File: config.mk
export PLATFORM = ihp-sg13g2
export DESIGN_NAME = sdram_bus_arbiter_flat
export DESIGN_NICKNAME = d
export VERILOG_FILES = /design/src/rtl/sdram_bus_arbiter_if.sv /design/src/rtl/sdram_bus_arbiter.sv /design/src/flat_wrapper.sv
export SDC_FILE = /design/constraint.sdc
export NUM_CORES = 1
export LEC_CHECK = 0
export ABC_CLOCK_PERIOD_IN_PS = 1170
export BUFFER_PORTS_ARGS = -buffer_cell sg13g2_buf_1
export CORE_MARGIN = 35
export CORE_UTILIZATION = 42
export CTS_BUF_LIST = sg13g2_buf_4
export DETAILED_ROUTE_END_ITERATION = 16
export GPL_TIMING_DRIVEN = 0
export PLACE_DENSITY = 0.77
export SETUP_SLACK_MARGIN = 0.15
export SYNTH_ARGS = -nofsm -noshare
export SYNTH_HDL_FRONTEND = slang
export SYNTH_SLANG_ARGS = --single-unit
File: constraint.sdc
create_clock -name clk -period 1.17 [get_ports clk]
set_clock_uncertainty 0.2 [all_clocks]
set_input_delay 0.1755 -clock clk [delete_from_list [all_inputs] [get_ports clk]]
set_output_delay 0.1755 -clock clk [all_outputs]
set_load 0.01 [all_outputs]
File: src/rtl/sdram_bus_arbiter_if.sv
// sdram_bus_arbiter_if: request/grant bus between NPORT requesters, the arbiter and sdram_ctrl.
// slave modport is the arbiter's view; master modport is the requesters plus sdram_ctrl.
// m_* : per-port write/read request, address, data and grant, plus broadcast read data.
// s_* : single downstream write/read request, address, data and grant, plus read data.
interface sdram_bus_arbiter_if #(
  parameter int NPORT = 2,
  parameter int AW    = 24,
  parameter int DW    = 16
);
  logic [NPORT-1:0]    m_wreq;
  logic [NPORT-1:0]    m_wgnt;
  logic [NPORT*AW-1:0] m_waddr;
  logic [NPORT*DW-1:0] m_wdata;
  logic [NPORT-1:0]    m_rreq;
  logic [NPORT-1:0]    m_rgnt;
  logic [NPORT*AW-1:0] m_raddr;
  logic [DW-1:0]       m_rdata;
  logic                s_wreq;
  logic                s_wgnt;
  logic [AW-1:0]       s_waddr;
  logic [DW-1:0]       s_wdata;
  logic                s_rreq;
  logic                s_rgnt;
  logic [AW-1:0]       s_raddr;
  logic [DW-1:0]       s_rdata;
  modport slave (
    input  m_wreq, m_waddr, m_wdata, m_rreq, m_raddr, s_wgnt, s_rgnt, s_rdata,
    output m_wgnt, m_rgnt, m_rdata, s_wreq, s_waddr, s_wdata, s_rreq, s_raddr
  );
  modport master (
    output m_wreq, m_waddr, m_wdata, m_rreq, m_raddr, s_wgnt, s_rgnt, s_rdata,
    input  m_wgnt, m_rgnt, m_rdata, s_wreq, s_waddr, s_wdata, s_rreq, s_raddr
  );
endinterface

File: src/rtl/sdram_bus_arbiter.sv
// sdram_bus_arbiter: shares one sdram_ctrl request bus between NPORT requesters, one transaction at a time.
// Ports: clk, rst_n (async active-low), bus (sdram_bus_arbiter_if.slave), busy (transaction in flight),
// owner (current or last owning port).
// Round-robin by default; define SDRAM_ARB_FIXED_PRIO_EN for fixed priority (lowest index wins).
module sdram_bus_arbiter #(
  parameter int NPORT = 2,
  parameter int AW    = 24,
  parameter int DW    = 16,
  localparam int OW   = (NPORT > 1) ? $clog2(NPORT) : 1
) (
  input  logic                 clk,
  input  logic                 rst_n,
  sdram_bus_arbiter_if.slave   bus,
  output logic                 busy,
  output logic [OW-1:0]        owner
);
  typedef enum logic {IDLE, BUSY} state_t;
  state_t state;
  logic is_wr;
  logic found;
  logic [OW-1:0] win;
  logic [NPORT-1:0] elig;
  logic held;
  logic hit;
  assign elig = bus.m_wreq | bus.m_rreq;
`ifdef SDRAM_ARB_FIXED_PRIO_EN
  // Scanning downward lets the lowest eligible index overwrite the rest.
  always_comb begin
    found = 1'b0;
    win = '0;
    for (int k = NPORT - 1; k >= 0; k--)
      if (elig[k]) begin
        found = 1'b1;
        win = OW'(k);
      end
  end
`else
  logic [OW-1:0] ptr;
  // Scanning offsets downward lets the eligible port closest to ptr win.
  always_comb begin
    found = 1'b0;
    win = '0;
    for (int k = NPORT - 1; k >= 0; k--)
      if (elig[(int'(ptr) + k) % NPORT]) begin
        found = 1'b1;
        win = OW'((int'(ptr) + k) % NPORT);
      end
  end
`endif
  assign held = is_wr ? bus.m_wreq[owner] : bus.m_rreq[owner];
  assign hit = busy && (is_wr ? bus.s_wgnt : bus.s_rgnt);
  assign bus.m_rdata = bus.s_rdata;
  // Grant is routed back combinationally so the owner sees it in the downstream grant cycle.
  always_comb begin
    bus.m_wgnt = '0;
    bus.m_rgnt = '0;
    if (busy && is_wr && bus.s_wgnt) bus.m_wgnt[owner] = 1'b1;
    if (busy && !is_wr && bus.s_rgnt) bus.m_rgnt[owner] = 1'b1;
  end
  always_ff @(posedge clk or negedge rst_n) begin
    if (!rst_n) begin
      state <= IDLE;
      busy <= 1'b0;
      owner <= '0;
      is_wr <= 1'b0;
      bus.s_wreq <= 1'b0;
      bus.s_rreq <= 1'b0;
      bus.s_waddr <= '0;
      bus.s_wdata <= '0;
      bus.s_raddr <= '0;
`ifndef SDRAM_ARB_FIXED_PRIO_EN
      ptr <= '0;
`endif
    end else if (state == IDLE) begin
      if (found) begin
        state <= BUSY;
        busy <= 1'b1;
        owner <= win;
        is_wr <= bus.m_wreq[win];
        if (bus.m_wreq[win]) begin
          bus.s_wreq <= 1'b1;
          bus.s_waddr <= bus.m_waddr[win*AW +: AW];
          bus.s_wdata <= bus.m_wdata[win*DW +: DW];
        end else begin
          bus.s_rreq <= 1'b1;
          bus.s_raddr <= bus.m_raddr[win*AW +: AW];
        end
      end
    end else if (hit || !held) begin
      // Completion or abort; only a completed grant advances the pointer.
      state <= IDLE;
      busy <= 1'b0;
      bus.s_wreq <= 1'b0;
      bus.s_rreq <= 1'b0;
`ifndef SDRAM_ARB_FIXED_PRIO_EN
      if (hit) ptr <= (int'(owner) == NPORT - 1) ? '0 : owner + 1'b1;
`endif
    end
  end
endmodule

File: src/flat_wrapper.sv
// flat-port wrapper written by rule: the top's interface ports become plain ports
module sdram_bus_arbiter_flat 
#(
  parameter int NPORT = 2,
  parameter int AW    = 24,
  parameter int DW    = 16,
  localparam int OW   = (NPORT > 1) ? $clog2(NPORT) : 1
)
  (clk, rst_n, busy, owner, bus_m_wreq, bus_m_waddr, bus_m_wdata, bus_m_rreq, bus_m_raddr, bus_s_wgnt, bus_s_rgnt, bus_s_rdata, bus_m_wgnt, bus_m_rgnt, bus_m_rdata, bus_s_wreq, bus_s_waddr, bus_s_wdata, bus_s_rreq, bus_s_raddr);
  sdram_bus_arbiter_if #(.NPORT(NPORT), .AW(AW), .DW(DW)) bus_i ();
  input  logic clk;
  input  logic rst_n;
  output logic busy;
  output logic [OW-1:0] owner;
  input wire logic [$bits(bus_i.m_wreq)-1:0] bus_m_wreq;
  input wire logic [$bits(bus_i.m_waddr)-1:0] bus_m_waddr;
  input wire logic [$bits(bus_i.m_wdata)-1:0] bus_m_wdata;
  input wire logic [$bits(bus_i.m_rreq)-1:0] bus_m_rreq;
  input wire logic [$bits(bus_i.m_raddr)-1:0] bus_m_raddr;
  input wire logic [$bits(bus_i.s_wgnt)-1:0] bus_s_wgnt;
  input wire logic [$bits(bus_i.s_rgnt)-1:0] bus_s_rgnt;
  input wire logic [$bits(bus_i.s_rdata)-1:0] bus_s_rdata;
  output wire logic [$bits(bus_i.m_wgnt)-1:0] bus_m_wgnt;
  output wire logic [$bits(bus_i.m_rgnt)-1:0] bus_m_rgnt;
  output wire logic [$bits(bus_i.m_rdata)-1:0] bus_m_rdata;
  output wire logic [$bits(bus_i.s_wreq)-1:0] bus_s_wreq;
  output wire logic [$bits(bus_i.s_waddr)-1:0] bus_s_waddr;
  output wire logic [$bits(bus_i.s_wdata)-1:0] bus_s_wdata;
  output wire logic [$bits(bus_i.s_rreq)-1:0] bus_s_rreq;
  output wire logic [$bits(bus_i.s_raddr)-1:0] bus_s_raddr;
  assign bus_i.m_wreq = bus_m_wreq;
  assign bus_i.m_waddr = bus_m_waddr;
  assign bus_i.m_wdata = bus_m_wdata;
  assign bus_i.m_rreq = bus_m_rreq;
  assign bus_i.m_raddr = bus_m_raddr;
  assign bus_i.s_wgnt = bus_s_wgnt;
  assign bus_i.s_rgnt = bus_s_rgnt;
  assign bus_i.s_rdata = bus_s_rdata;
  assign bus_m_wgnt = bus_i.m_wgnt;
  assign bus_m_rgnt = bus_i.m_rgnt;
  assign bus_m_rdata = bus_i.m_rdata;
  assign bus_s_wreq = bus_i.s_wreq;
  assign bus_s_waddr = bus_i.s_waddr;
  assign bus_s_wdata = bus_i.s_wdata;
  assign bus_s_rreq = bus_i.s_rreq;
  assign bus_s_raddr = bus_i.s_raddr;
  sdram_bus_arbiter #(.NPORT(NPORT), .AW(AW), .DW(DW)) u_core (.clk(clk), .rst_n(rst_n), .bus(bus_i), .busy(busy), .owner(owner));
endmodule
==> impl_metrics.py, run 1 <==
metrics = {
    "finish": {
        "diodes": 0,
        "nNetsFinal": 851,
        "fillers": 444,
        "syn2layout_area_growth_pct": 86.95,
        "final_cells": 706,
        "drive_gt1_share_pct": 22.24,
        "fin_area_um2": 12350,
        "regArea_um2": 3507,
        "multiInputGateArea_um2": 2816,
    },
    "die": {
        "rows": 32,
        "chipHeight_um": 195.4,
        "initial_core_util_pct": 43.59,
        "die-width_um": 195.4,
        "die_area_um2": 38190,
        "coreArea_um2": 15150,
        "nWellTaps": 0,
        "io_pins": 240,
    },
    "yosys": {
        "ys_seq_area_share_pct": 52.65,
        "syn_area_um2": 6606,
        "ys_types": 23,
        "synth-seq-cells": 71,
        "syn_area_per_cell_um2": 24.20,
        "syn_inst": 273,
        "yosysWarnings": 1,
        "synth_nets": 425,
    },
    "drt": {
        "drcViolationCount": 0,
        "drt-initial-drc-count": 282,
        "drt_pre_antenna_iters": 4,
        "wire_per_inst_um": 42.60,
        "antenna_left": 0,
        "routed_wl_um": 30080,
        "viasPerCell": 5.712,
        "vias": 4033,
    },
    "global_route": {
        "grt-ovfl-total": 0,
        "grt_pass1_vias": 4204,
        "grt_max_degree": 17,
        "grt_pass1_wl_um": 39390,
        "antenna_found_initial": 0,
        "grtUsageTotal_pct": 9.693,
    },
    "pwr": {
        "p_per_area_nw_per_um2": 1043,
        "p_sw_uw": 3368,
        "switching_share_pct": 26.15,
        "p_clk_share_pct": 8.9,
        "vdd_drop_max_mv": 16.67,
        "leakage_uw": 0.3457,
        "internal_power_uw": 9515,
        "power_frac_comb_pct": 48.3,
        "power_frac_seq_pct": 42.8,
    },
    "job": {
        "cap_viol_max_count": 0,
    },
    "run_status": {
        "outcome": "complete, but fails checks",
        "violations": "max-fanout violations, negative setup slack",
    },
    "setup_path": {
        "reg2reg_depth": 7,
        "crit_arrival_ns": 1.38,
        "end_kind": "flip-flop",
        "timing.rr.end": "u_core.bus.s_raddr[10]",
        "crit_end": "u_core.bus.s_raddr[10]",
        "path_max_fanout": 7,
        "crit_path_start": "u_core.ptr",
        "crit_type": "flip-flop to flip-flop",
        "worst_ep_required_time_ns": 1.13,
        "r2r_slack_ns": -0.25,
        "critPathLaunchType": "flip-flop",
        "r2r_start": "u_core.ptr",
    },
    "sta": {
        "rsz0062_at_grt": "true",
        "fanout_violations": 1,
        "slew_headroom_pct": 89.42,
        "finalHoldViolations": 0,
        "layout_setup_ws_ns": -0.2535,
        "slew_viol_final": 0,
        "finalSetupViolCount": 71,
        "period_share_pct": 121.7,
        "min_period_ns": 1.424,
        "tightest_slew_ns": 0.2653,
        "fmax_mhz": 702.5,
        "setup_tns_ns": -11.84,
    },
    "clock_network": {
        "cts_sinks": 71,
        "clockRootBuffer": "buf_4",
        "cts_tree": "done",
        "numCtsBuffers": 17,
        "htree_levels": 4,
        "clkSlewWorstSetupHoldPaths_ns": 0.04,
        "clockBufferDepth": 2,
        "insertion_delay_ns": 0.29,
    },
    "min_path": {
        "hp-class": "input port to flip-flop",
        "min-delay-start": "bus_m_waddr[26]",
    },
    "place": {
        "place.gp.congestion": 0.6181,
        "port_buffers": 223,
        "dpl_cell_area_um2": 8499,
        "dp_cells": 521,
        "post-dp-hpwl_um": 18600,
    },
}
==> worst max-delay path, cell delays in order (launching register included) <==
cell      delay (ns)
dfrbpq_2        0.20
o21ai_1         0.20
buf_8           0.13
buf_16          0.09
buf_2           0.08
buf_8           0.07
mux2_1          0.18
mux2_1          0.15
==> synthesized netlist by cell type <==
library cell  count  area [um^2]
and2_1            2        18.14
nor4_1            1        10.89
a21oi_1           3        27.22
dfrbpq_1         71         3478
or2_1             1        9.072
o21ai_1           4        36.29
a21oi_2           1        14.52
nor2b_1           1        9.072
nand2_1           6        43.55
buf_1            16        116.1
nor3_2            1        16.33
buf_2             2        18.14
nand2b_1          3        27.22
nor2_2            2        21.77
nor2_1            8        58.06
nand3b_1          2        25.40
inv_1             3        16.33
nand2b_2          1        14.52
buf_8             6        141.5
mux2_1          129         2341
buf_4             6        87.09
mux4_1            1        38.10
a21o_1            3        38.10
==> power groups by stage <==
stage / registers (uW) / clock network [uW] / logic [uW]
detailed placement: 5410 / 0 / 3920
floorplan: 5590 / 0 / 2200
finish: 5510 / 1150 / 6220
CTS: 5390 / 1140 / 5280
global route: 5590 / 1260 / 6550
global placement: 5390 / 0 / 3750
==> state kept, by name, indices dropped and copies added, names as in the netlist <==
| signal | cells |
|---|---|
| u_core.state | 1 |
| u_core.is_wr | 1 |
| u_core.bus.s_wreq | 1 |
| u_core.ptr | 1 |
| u_core.bus.s_wdata | 16 |
| u_core.bus.s_rreq | 1 |
| u_core.bus.s_raddr | 24 |
| u_core.owner | 1 |
| u_core.bus.s_waddr | 24 |
| u_core.busy | 1 |
==> layer usage <==
| layer | track usage, % | up-vias | wire length, um |
|---|---|---|---|
| Metal1 | - | 1876 | - |
| Metal2 | 23.86 | 1994 | 15710 |
| Metal3 | 15.50 | 161 | 13270 |
| Metal4 | 0.3024 | 2 | 1077 |
| Metal5 | 0 | - | 22 |
==> cells in the final DEF, fill, tap and decap left out, drive strengths merged, types with 2 or more instances in the layout <==
master       netlist  layout
nand2              6       6
nor2              10      10
dfrbpq            71      71
a21o               3       3
nand2b             4       4
inv                3      12
mux2             129     129
o21ai              4       4
and2               2       2
buf               30     335
dlygate4sd3        0     119
a21oi              4       4
nand3b             2       2
==> worst min path at each step <==
stage	cells past startpoint	endpoint	slack, ns
global route	3	u_core.bus.s_waddr[1]	0.001
detailed placement	2	u_core.bus.s_rreq	0.11
floorplan	0	u_core.bus.s_raddr[0]	0.07
finish	3	u_core.bus.s_waddr[2]	0.02
CTS	3	u_core.bus.s_wdata[3]	-0.005
global placement	1	u_core.bus.s_wreq	0.10
==> area by class of cell <==
type,instances,area share (%)
multi-input combinational,169,22.80
clock buffer,17,1.998
sequential,71,28.40
clock inverter,9,0.3967
buffer,30,4.833
timing repair buffer,407,41.43
inverter,3,0.1469
==> cell families (layout without fill, tap and decap cells) <==
kind of cell | Yosys count | count (layout) | share of synthesized area, %
muxes | 130 | 130 | 36.01
and+or+nand+nor | 28 | 28 | 3.845
AOI/OAI and AO/OA | 11 | 11 | 1.758
DFF | 71 | 71 | 52.65
buffers and inverters | 33 | 466 | 5.740
==> through the flow <==
step                      hold slack [ns]  power (uW)  util, %  worst slack (ns)
final                             0.01839       12880    81.50           -0.2535
after global routing             0.001006       13390    81.50           -0.3038
after global placement             0.1003        9138    54.89            -1.123
after detailed placement           0.1063        9327    56.08           -0.9843
after floorplan                   0.07251        7784        -          -0.01204
after CTS                       -0.004995       11820    77.38           -0.1725
==> timing repair <==
item	in CTS	in global routing
endpoints found under the setup margin	83	133
hold buffers	116	3
hold endpoints to repair	61	3
pin swaps	12	7
setup buffers	31	9
resized for setup	93	86
No activity file was read; power rests on OpenSTA's default activity.
==> run 2: changes to the inputs <==
--- a/config.mk
+++ b/config.mk
@@ -5,14 +5,15 @@
 export SDC_FILE = /design/constraint.sdc
 export NUM_CORES = 1
 export LEC_CHECK = 0
-export ABC_CLOCK_PERIOD_IN_PS = 1170
+export ABC_CLOCK_PERIOD_IN_PS = 1400
 export BUFFER_PORTS_ARGS = -buffer_cell sg13g2_buf_1
+export CAP_MARGIN = 40
 export CORE_MARGIN = 35
-export CORE_UTILIZATION = 42
+export CORE_UTILIZATION = 46
 export CTS_BUF_LIST = sg13g2_buf_4
 export DETAILED_ROUTE_END_ITERATION = 16
 export GPL_TIMING_DRIVEN = 0
-export PLACE_DENSITY = 0.77
+export PLACE_DENSITY = 0.8
 export SETUP_SLACK_MARGIN = 0.15
 export SYNTH_ARGS = -nofsm -noshare
 export SYNTH_HDL_FRONTEND = slang
==> constraint.sdc (replaced) <==
create_clock -name clk -period 1.4 [get_ports clk]
set_clock_uncertainty 0.2 [all_clocks]
set_input_delay 0.21 -clock clk [delete_from_list [all_inputs] [get_ports clk]]
set_output_delay 0.21 -clock clk [all_outputs]
set_load 0.01 [all_outputs]
==> run 2 against run 1 <==
  * The flow finishes with violations (max-fanout violations)
  * Maximum frequency grew 6.2%
  * Cell count down 15%
  * Sequential power is 18% lower
  * Non-clock buffer count is 105 lower
  * Critical path depth stayed put
  * Clock power down 19%
  * Critical path type unchanged
  * Largest cell class unchanged
==> impl_metrics.py, run 2 (synthesized netlist as in run 1, its figures left out) <==
metrics = {
    "setup_path": {
        "r2r_slack_ns": 0.06,
        "worst_ep_required_time_ns": 1.37,
        "crit_type": "flip-flop to flip-flop",
        "end_kind": "flip-flop",
        "critPathLaunchType": "flip-flop",
        "r2r_start": "u_core.ptr",
        "path_max_fanout": 7,
        "crit_arrival_ns": 1.31,
        "timing.rr.end": "u_core.bus.s_raddr[13]",
        "reg2reg_depth": 7,
    },
    "finish": {
        "diodes": 0,
        "drive_gt1_share_pct": 11.48,
        "syn2layout_area_growth_pct": 53.06,
        "reg_top3": "u_core.bus.s_raddr x24, u_core.bus.s_waddr x24, u_core.bus.s_wdata x16",
        "final_cell_mix": "buf_1, mux2_1, dfrbpq_1",
        "nNetsFinal": 746,
        "fillers": 529,
        "final_common_cell": "buf_1",
    },
    "clock_network": {
        "clockRootBuffer": "buf_4",
        "clockBufferDepth": 2,
        "clkSlewWorstSetupHoldPaths_ns": 0.04,
        "cts_sinks": 71,
        "htree_levels": 4,
        "numCtsBuffers": 17,
        "cts_tree": "done",
        "insertion_delay_ns": 0.28,
    },
    "die": {
        "chipHeight_um": 189.8,
        "rows": 30,
        "initial_core_util_pct": 48.74,
        "die_area_um2": 36040,
        "nWellTaps": 0,
        "io_pins": 240,
        "die-width_um": 189.8,
        "coreArea_um2": 13550,
    },
    "global_route": {
        "grt_pass1_vias": 3540,
        "grt_pass1_wl_um": 30800,
        "grtUsageTotal_pct": 8.050,
        "antenna_found_initial": 0,
        "grt-ovfl-total": 0,
        "grt_max_degree": 17,
    },
    "sta": {
        "slew_headroom_pct": 90.67,
        "finalSetupViolCount": 0,
        "finalHoldViolations": 0,
        "tightest_slew_ns": 0.2339,
        "rsz0062_at_grt": "true",
        "layout_setup_ws_ns": 0.05975,
        "fanout_violations": 1,
        "fmax_mhz": 746.1,
        "period_share_pct": 95.73,
        "min_period_ns": 1.340,
        "slew_viol_final": 0,
    },
    "drt": {
        "drcViolationCount": 0,
        "drt-initial-drc-count": 159,
        "routed_wl_um": 23210,
        "drt_pre_antenna_iters": 4,
        "wire_per_inst_um": 38.62,
        "wl_metal3_um": 11060,
        "drt-metal2-wl_um": 11980,
        "vias": 3263,
        "viasPerCell": 5.429,
        "metal4WireLength_um": 173,
        "antenna_left": 0,
    },
    "place": {
        "post-dp-hpwl_um": 18810,
        "port_buffers": 223,
        "place_ws_ns": -0.6658,
        "place.gp.congestion": 0.6241,
    },
    "pwr": {
        "power_frac_seq_pct": 48.0,
        "power_frac_comb_pct": 42.1,
        "total_power_uw": 9406,
        "internal_power_uw": 7005,
        "switching_share_pct": 25.53,
        "p_clk_share_pct": 9.9,
        "vdd_drop_max_mv": 10.83,
        "p_per_area_nw_per_um2": 930.2,
        "p_sw_uw": 2401,
        "leakage_uw": 0.3192,
    },
    "min_path": {
        "whs_path_depth": 3,
        "hp-class": "input port to flip-flop",
        "min_to": "u_core.bus.s_wdata[3]",
        "min-delay-start": "bus_m_wdata[3]",
    },
    "job": {
        "cap_viol_max_count": 0,
    },
    "run_status": {
        "outcome": "complete, but fails checks",
        "violations": "max-fanout violations",
    },
}
run 2: cell types whose count changed in the layout (fill, tap and decap cells not counted), moves of 13 or more:
cell	before	now
dlygate4sd3_1	119	32
buf_2	55	4
buf_1	215	263
buf_16	27	14
dfrbpq_1	55	68
dfrbpq_2	16	3
run 2: layout make-up:
cell class	count	area (um^2)	area share, %
clock buffers	17	246.8	2.440
repair buffers	302	2988	29.55
inverters	3	18.14	0.1794
multi-input cells	169	2772	27.42
plain buffers	30	553.4	5.473
flip-flops and latches	71	3484	34.45
clock inverters	9	48.99	0.4845
run 2: power by group through the flow:
stage	Sequential [uW]	Combinational, uW	Clock [uW]
2_1_floorplan	4670	1740	0
3_3_place_gp	4500	3030	0
3_5_place_dp	4530	3150	0
4_1_cts	4510	3780	952
5_1_grt	4590	4210	1040
6_report	4510	3960	931
run 2: timing repair:
action | CTS | global route
resized for setup | 65 | 17
pin swaps | 3 | 1
setup buffers | 14 | 8
endpoints found under the hold margin | 8 | 16
endpoints found under the setup margin | 77 | 65
hold buffers | 11 | 21
run 2: worst max-delay path, stage by stage, from the launching register on:
cell and delay, ns:
dfrbpq_2 0.21, o21ai_1 0.14, buf_4 0.15, buf_16 0.09, buf_1 0.08, buf_8 0.08
mux2_1 0.17, mux2_1 0.12
run 2: worst max path at each step:
stage                   from                endpoint  slack, ns
2_1_floorplan  bus_m_wreq[1]  u_core.bus.s_raddr[17]       0.17
3_3_place_gp           rst_n   u_core.bus.s_wdata[1]      -0.90
3_5_place_dp   bus_m_wreq[0]  u_core.bus.s_raddr[17]      -0.67
4_1_cts           u_core.ptr   u_core.bus.s_raddr[1]       0.05
5_1_grt           u_core.ptr  u_core.bus.s_waddr[18]       0.01
6_report          u_core.ptr  u_core.bus.s_raddr[13]       0.06
run 2: per-layer routing:
| metal | GRT usage, % | vias to the layer above | part of all wire [%] |
|---|---|---|---|
| Metal1 | - | 1664 | - |
| Metal2 | 18.49 | 1559 | 52 |
| Metal3 | 14.11 | 40 | 48 |
| Metal4 | 0 | 0 | 0.75 |
| Metal5 | 0 | - | 0 |
run 2: metrics by stage:
stage	TNS, ns	std cells	cell area [um^2]	utilization [%]	hold WS (ns)
after floorplan	0	273	6606	-	0.1070
after global placement	-68.56	496	8225	60.68	0.09713
after detailed placement	-34.00	521	8406	62.02	0.1079
after CTS	0	572	9560	70.54	0.0002623
after global routing	0	601	10110	74.61	-0.006757
final	0	601	10110	74.61	0.01213
==> run 3: changes to the inputs <==
--- a/config.mk
+++ b/config.mk
@@ -11,8 +11,8 @@
 export CORE_MARGIN = 35
 export CORE_UTILIZATION = 46
 export CTS_BUF_LIST = sg13g2_buf_4
+export CTS_CLUSTER_DIAMETER = 60
 export DETAILED_ROUTE_END_ITERATION = 16
-export GPL_TIMING_DRIVEN = 0
 export PLACE_DENSITY = 0.8
 export SETUP_SLACK_MARGIN = 0.15
 export SYNTH_ARGS = -nofsm -noshare
==> run 3 against run 2 <==
  * Critical endpoint is now u_core.bus.s_wdata[6]
  * Hold slack better by 0.0035 ns
  * Maximum frequency is 5.6% higher
  * Combinational power is 8.1% lower
  * Sequential power hardly changed
  * Global-route usage is 0.38 points lower
  * Total power is 3.3% lower
  * Sequential cell count stayed put
  * The flow still finishes with violations (max-fanout violations)
  * Utilization is 0.33 points lower
  * Die area stayed put
  * Highest routed layer unchanged
==> impl_metrics.py, run 3 (synthesized netlist as in run 1, its figures left out) <==
metrics = {
    "global_route": {
        "grt_max_degree": 17,
        "grt_pass1_vias": 3487,
        "grt_pass1_wl_um": 29550,
        "antenna_found_initial": 0,
        "grt-ovfl-total": 0,
        "grtUsageTotal_pct": 7.675,
    },
    "finish": {
        "final_cell_mix": "buf_1, mux2_1, dfrbpq_1",
        "nNetsFinal": 749,
        "fin_area_um2": 10070,
        "syn2layout_area_growth_pct": 52.38,
        "diodes": 0,
        "final_common_cell": "buf_1",
        "drive_gt1_share_pct": 12.09,
        "fillers": 546,
        "reg_top3": "u_core.bus.s_raddr x24, u_core.bus.s_waddr x24, u_core.bus.s_wdata x16",
    },
    "drt": {
        "wire_per_inst_um": 36.28,
        "viasPerCell": 5.483,
        "routed_wl_um": 21920,
        "drt-initial-drc-count": 196,
        "vias": 3312,
        "drcViolationCount": 0,
        "antenna_left": 0,
        "wl_metal3_um": 10100,
        "drt-metal2-wl_um": 11450,
        "metal4WireLength_um": 365,
        "drt_pre_antenna_iters": 4,
    },
    "sta": {
        "fmax_mhz": 788.2,
        "finalHoldViolations": 0,
        "tightest_slew_ns": 0.2015,
        "slew_viol_final": 0,
        "rsz0062_at_grt": "true",
        "slew_headroom_pct": 91.97,
        "finalSetupViolCount": 0,
        "period_share_pct": 90.62,
        "min_period_ns": 1.269,
        "fanout_violations": 1,
        "setup_tns_ns": 0,
    },
    "job": {
        "cap_viol_max_count": 0,
    },
    "min_path": {
        "whs_path_depth": 3,
        "hp-class": "input port to flip-flop",
    },
    "die": {
        "initial_core_util_pct": 48.74,
        "rows": 30,
        "die_area_um2": 36040,
        "nWellTaps": 0,
        "io_pins": 240,
        "die-width_um": 189.8,
        "coreArea_um2": 13550,
        "chipHeight_um": 189.8,
    },
    "pwr": {
        "p_per_area_nw_per_um2": 903.6,
        "vdd_drop_max_mv": 11.35,
        "leakage_uw": 0.3160,
    },
    "place": {
        "post-dp-hpwl_um": 16990,
        "port_buffers": 207,
        "place.gp.congestion": 0.6171,
        "dpl_cell_area_um2": 8364,
    },
    "setup_path": {
        "path_max_fanout": 8,
        "crit_arrival_ns": 1.23,
        "crit_type": "flip-flop to flip-flop",
        "critPathLaunchType": "flip-flop",
        "end_kind": "flip-flop",
        "reg2reg_depth": 6,
        "worst_ep_required_time_ns": 1.37,
    },
    "clock_network": {
        "cts_sinks": 71,
        "numCtsBuffers": 17,
        "clockBufferDepth": 2,
        "insertion_delay_ns": 0.29,
        "clockRootBuffer": "buf_4",
        "cts_tree": "done",
        "htree_levels": 4,
        "clkSlewWorstSetupHoldPaths_ns": 0.04,
    },
    "run_status": {
        "violations": "max-fanout violations",
        "outcome": "complete, but fails checks",
    },
}
==> run 3: changes by cell type in the layout (fill, tap and decap cells not counted) <==
cell | previous run | this run
buf_16 | 14 | 3
dlygate4sd3_1 | 32 | 63
a21oi_1 | 3 | 2
a21oi_2 | 1 | 2
buf_2 | 4 | 17
buf_1 | 263 | 230
nand2_1 | 3 | 4
nand2_2 | 3 | 2
buf_8 | 18 | 21
nor2_1 | 6 | 7
nor2_2 | 4 | 3
==> run 3: metrics by stage <==
| stage | hold WS [ns] | total power (uW) | setup slack, ns | util (%) | cells |
|---|---|---|---|---|---|
| 2_1_floorplan | 0.1070 | 6410 | 0.1704 | - | 273 |
| 3_3_place_gp | 0.1033 | 7678 | -0.02354 | 61.71 | 495 |
| 3_5_place_dp | 0.1015 | 7761 | -0.05848 | 61.71 | 495 |
| 4_1_cts | 0.0004768 | 8939 | 0.1426 | 71.31 | 581 |
| 5_1_grt | 0.0009668 | 9502 | 0.06513 | 74.27 | 604 |
| 6_report | 0.01565 | 9096 | 0.1313 | 74.27 | 604 |
==> run 3: per-layer routing <==
layer,part of all wire [%],track usage (%),up-vias
Metal5,0,0,-
Metal4,1.7,0.1076,0
Metal3,46,12.84,60
Metal2,52,18.29,1581
Metal1,-,-,1671
==> run 3: final timing paths <==
kind                                           to         startpoint  slack, ns
setup / recovery            u_core.bus.s_wdata[6]         u_core.ptr       0.13
hold / removal              u_core.bus.s_raddr[6]     bus_m_raddr[6]       0.02
setup reg to reg            u_core.bus.s_wdata[6]         u_core.ptr       0.13
hold reg to reg                 u_core.bus.s_wreq  u_core.bus.s_wreq       0.11
max in group asynchronous   u_core.bus.s_raddr[7]              rst_n       0.58
min in group asynchronous  u_core.bus.s_raddr[12]              rst_n       0.05
==> run 3: cell type report <==
| class | instances | area (um^2) | area share, % |
|---|---|---|---|
| multi-input cells | 169 | 2771 | 27.52 |
| flip-flops and latches | 71 | 3484 | 34.61 |
| inverters | 3 | 18.14 | 0.1802 |
| repair buffers | 335 | 3498 | 34.75 |
| clock inverters | 9 | 48.99 | 0.4867 |
| clock buffers | 17 | 246.8 | 2.451 |
==> run 3: critical path, stage by stage (launching register included) <==
cell and delay (ns):
dfrbpq_2 0.21, o21ai_1 0.13, buf_2 0.13, buf_1 0.10, buf_8 0.10, mux2_1 0.16
mux2_1 0.13
==> run 3: power breakdown <==
part | internal, uW | switching [uW]
Combinational | 2150 | 1490
Sequential | 4160 | 370
Clock | 461 | 470
Total | 6770 | 2330
==> run 3: repair_timing <==
| action | in CTS | in global routing |
|---|---|---|
| resized for setup | 14 | 16 |
| gates cloned | 0 | 0 |
| setup buffers | 10 | 10 |
| hold buffers | 50 | 13 |
| pin swaps | 2 | 2 |
| setup endpoints to repair | 58 | 67 |
| endpoints found under the hold margin | 29 | 9 |
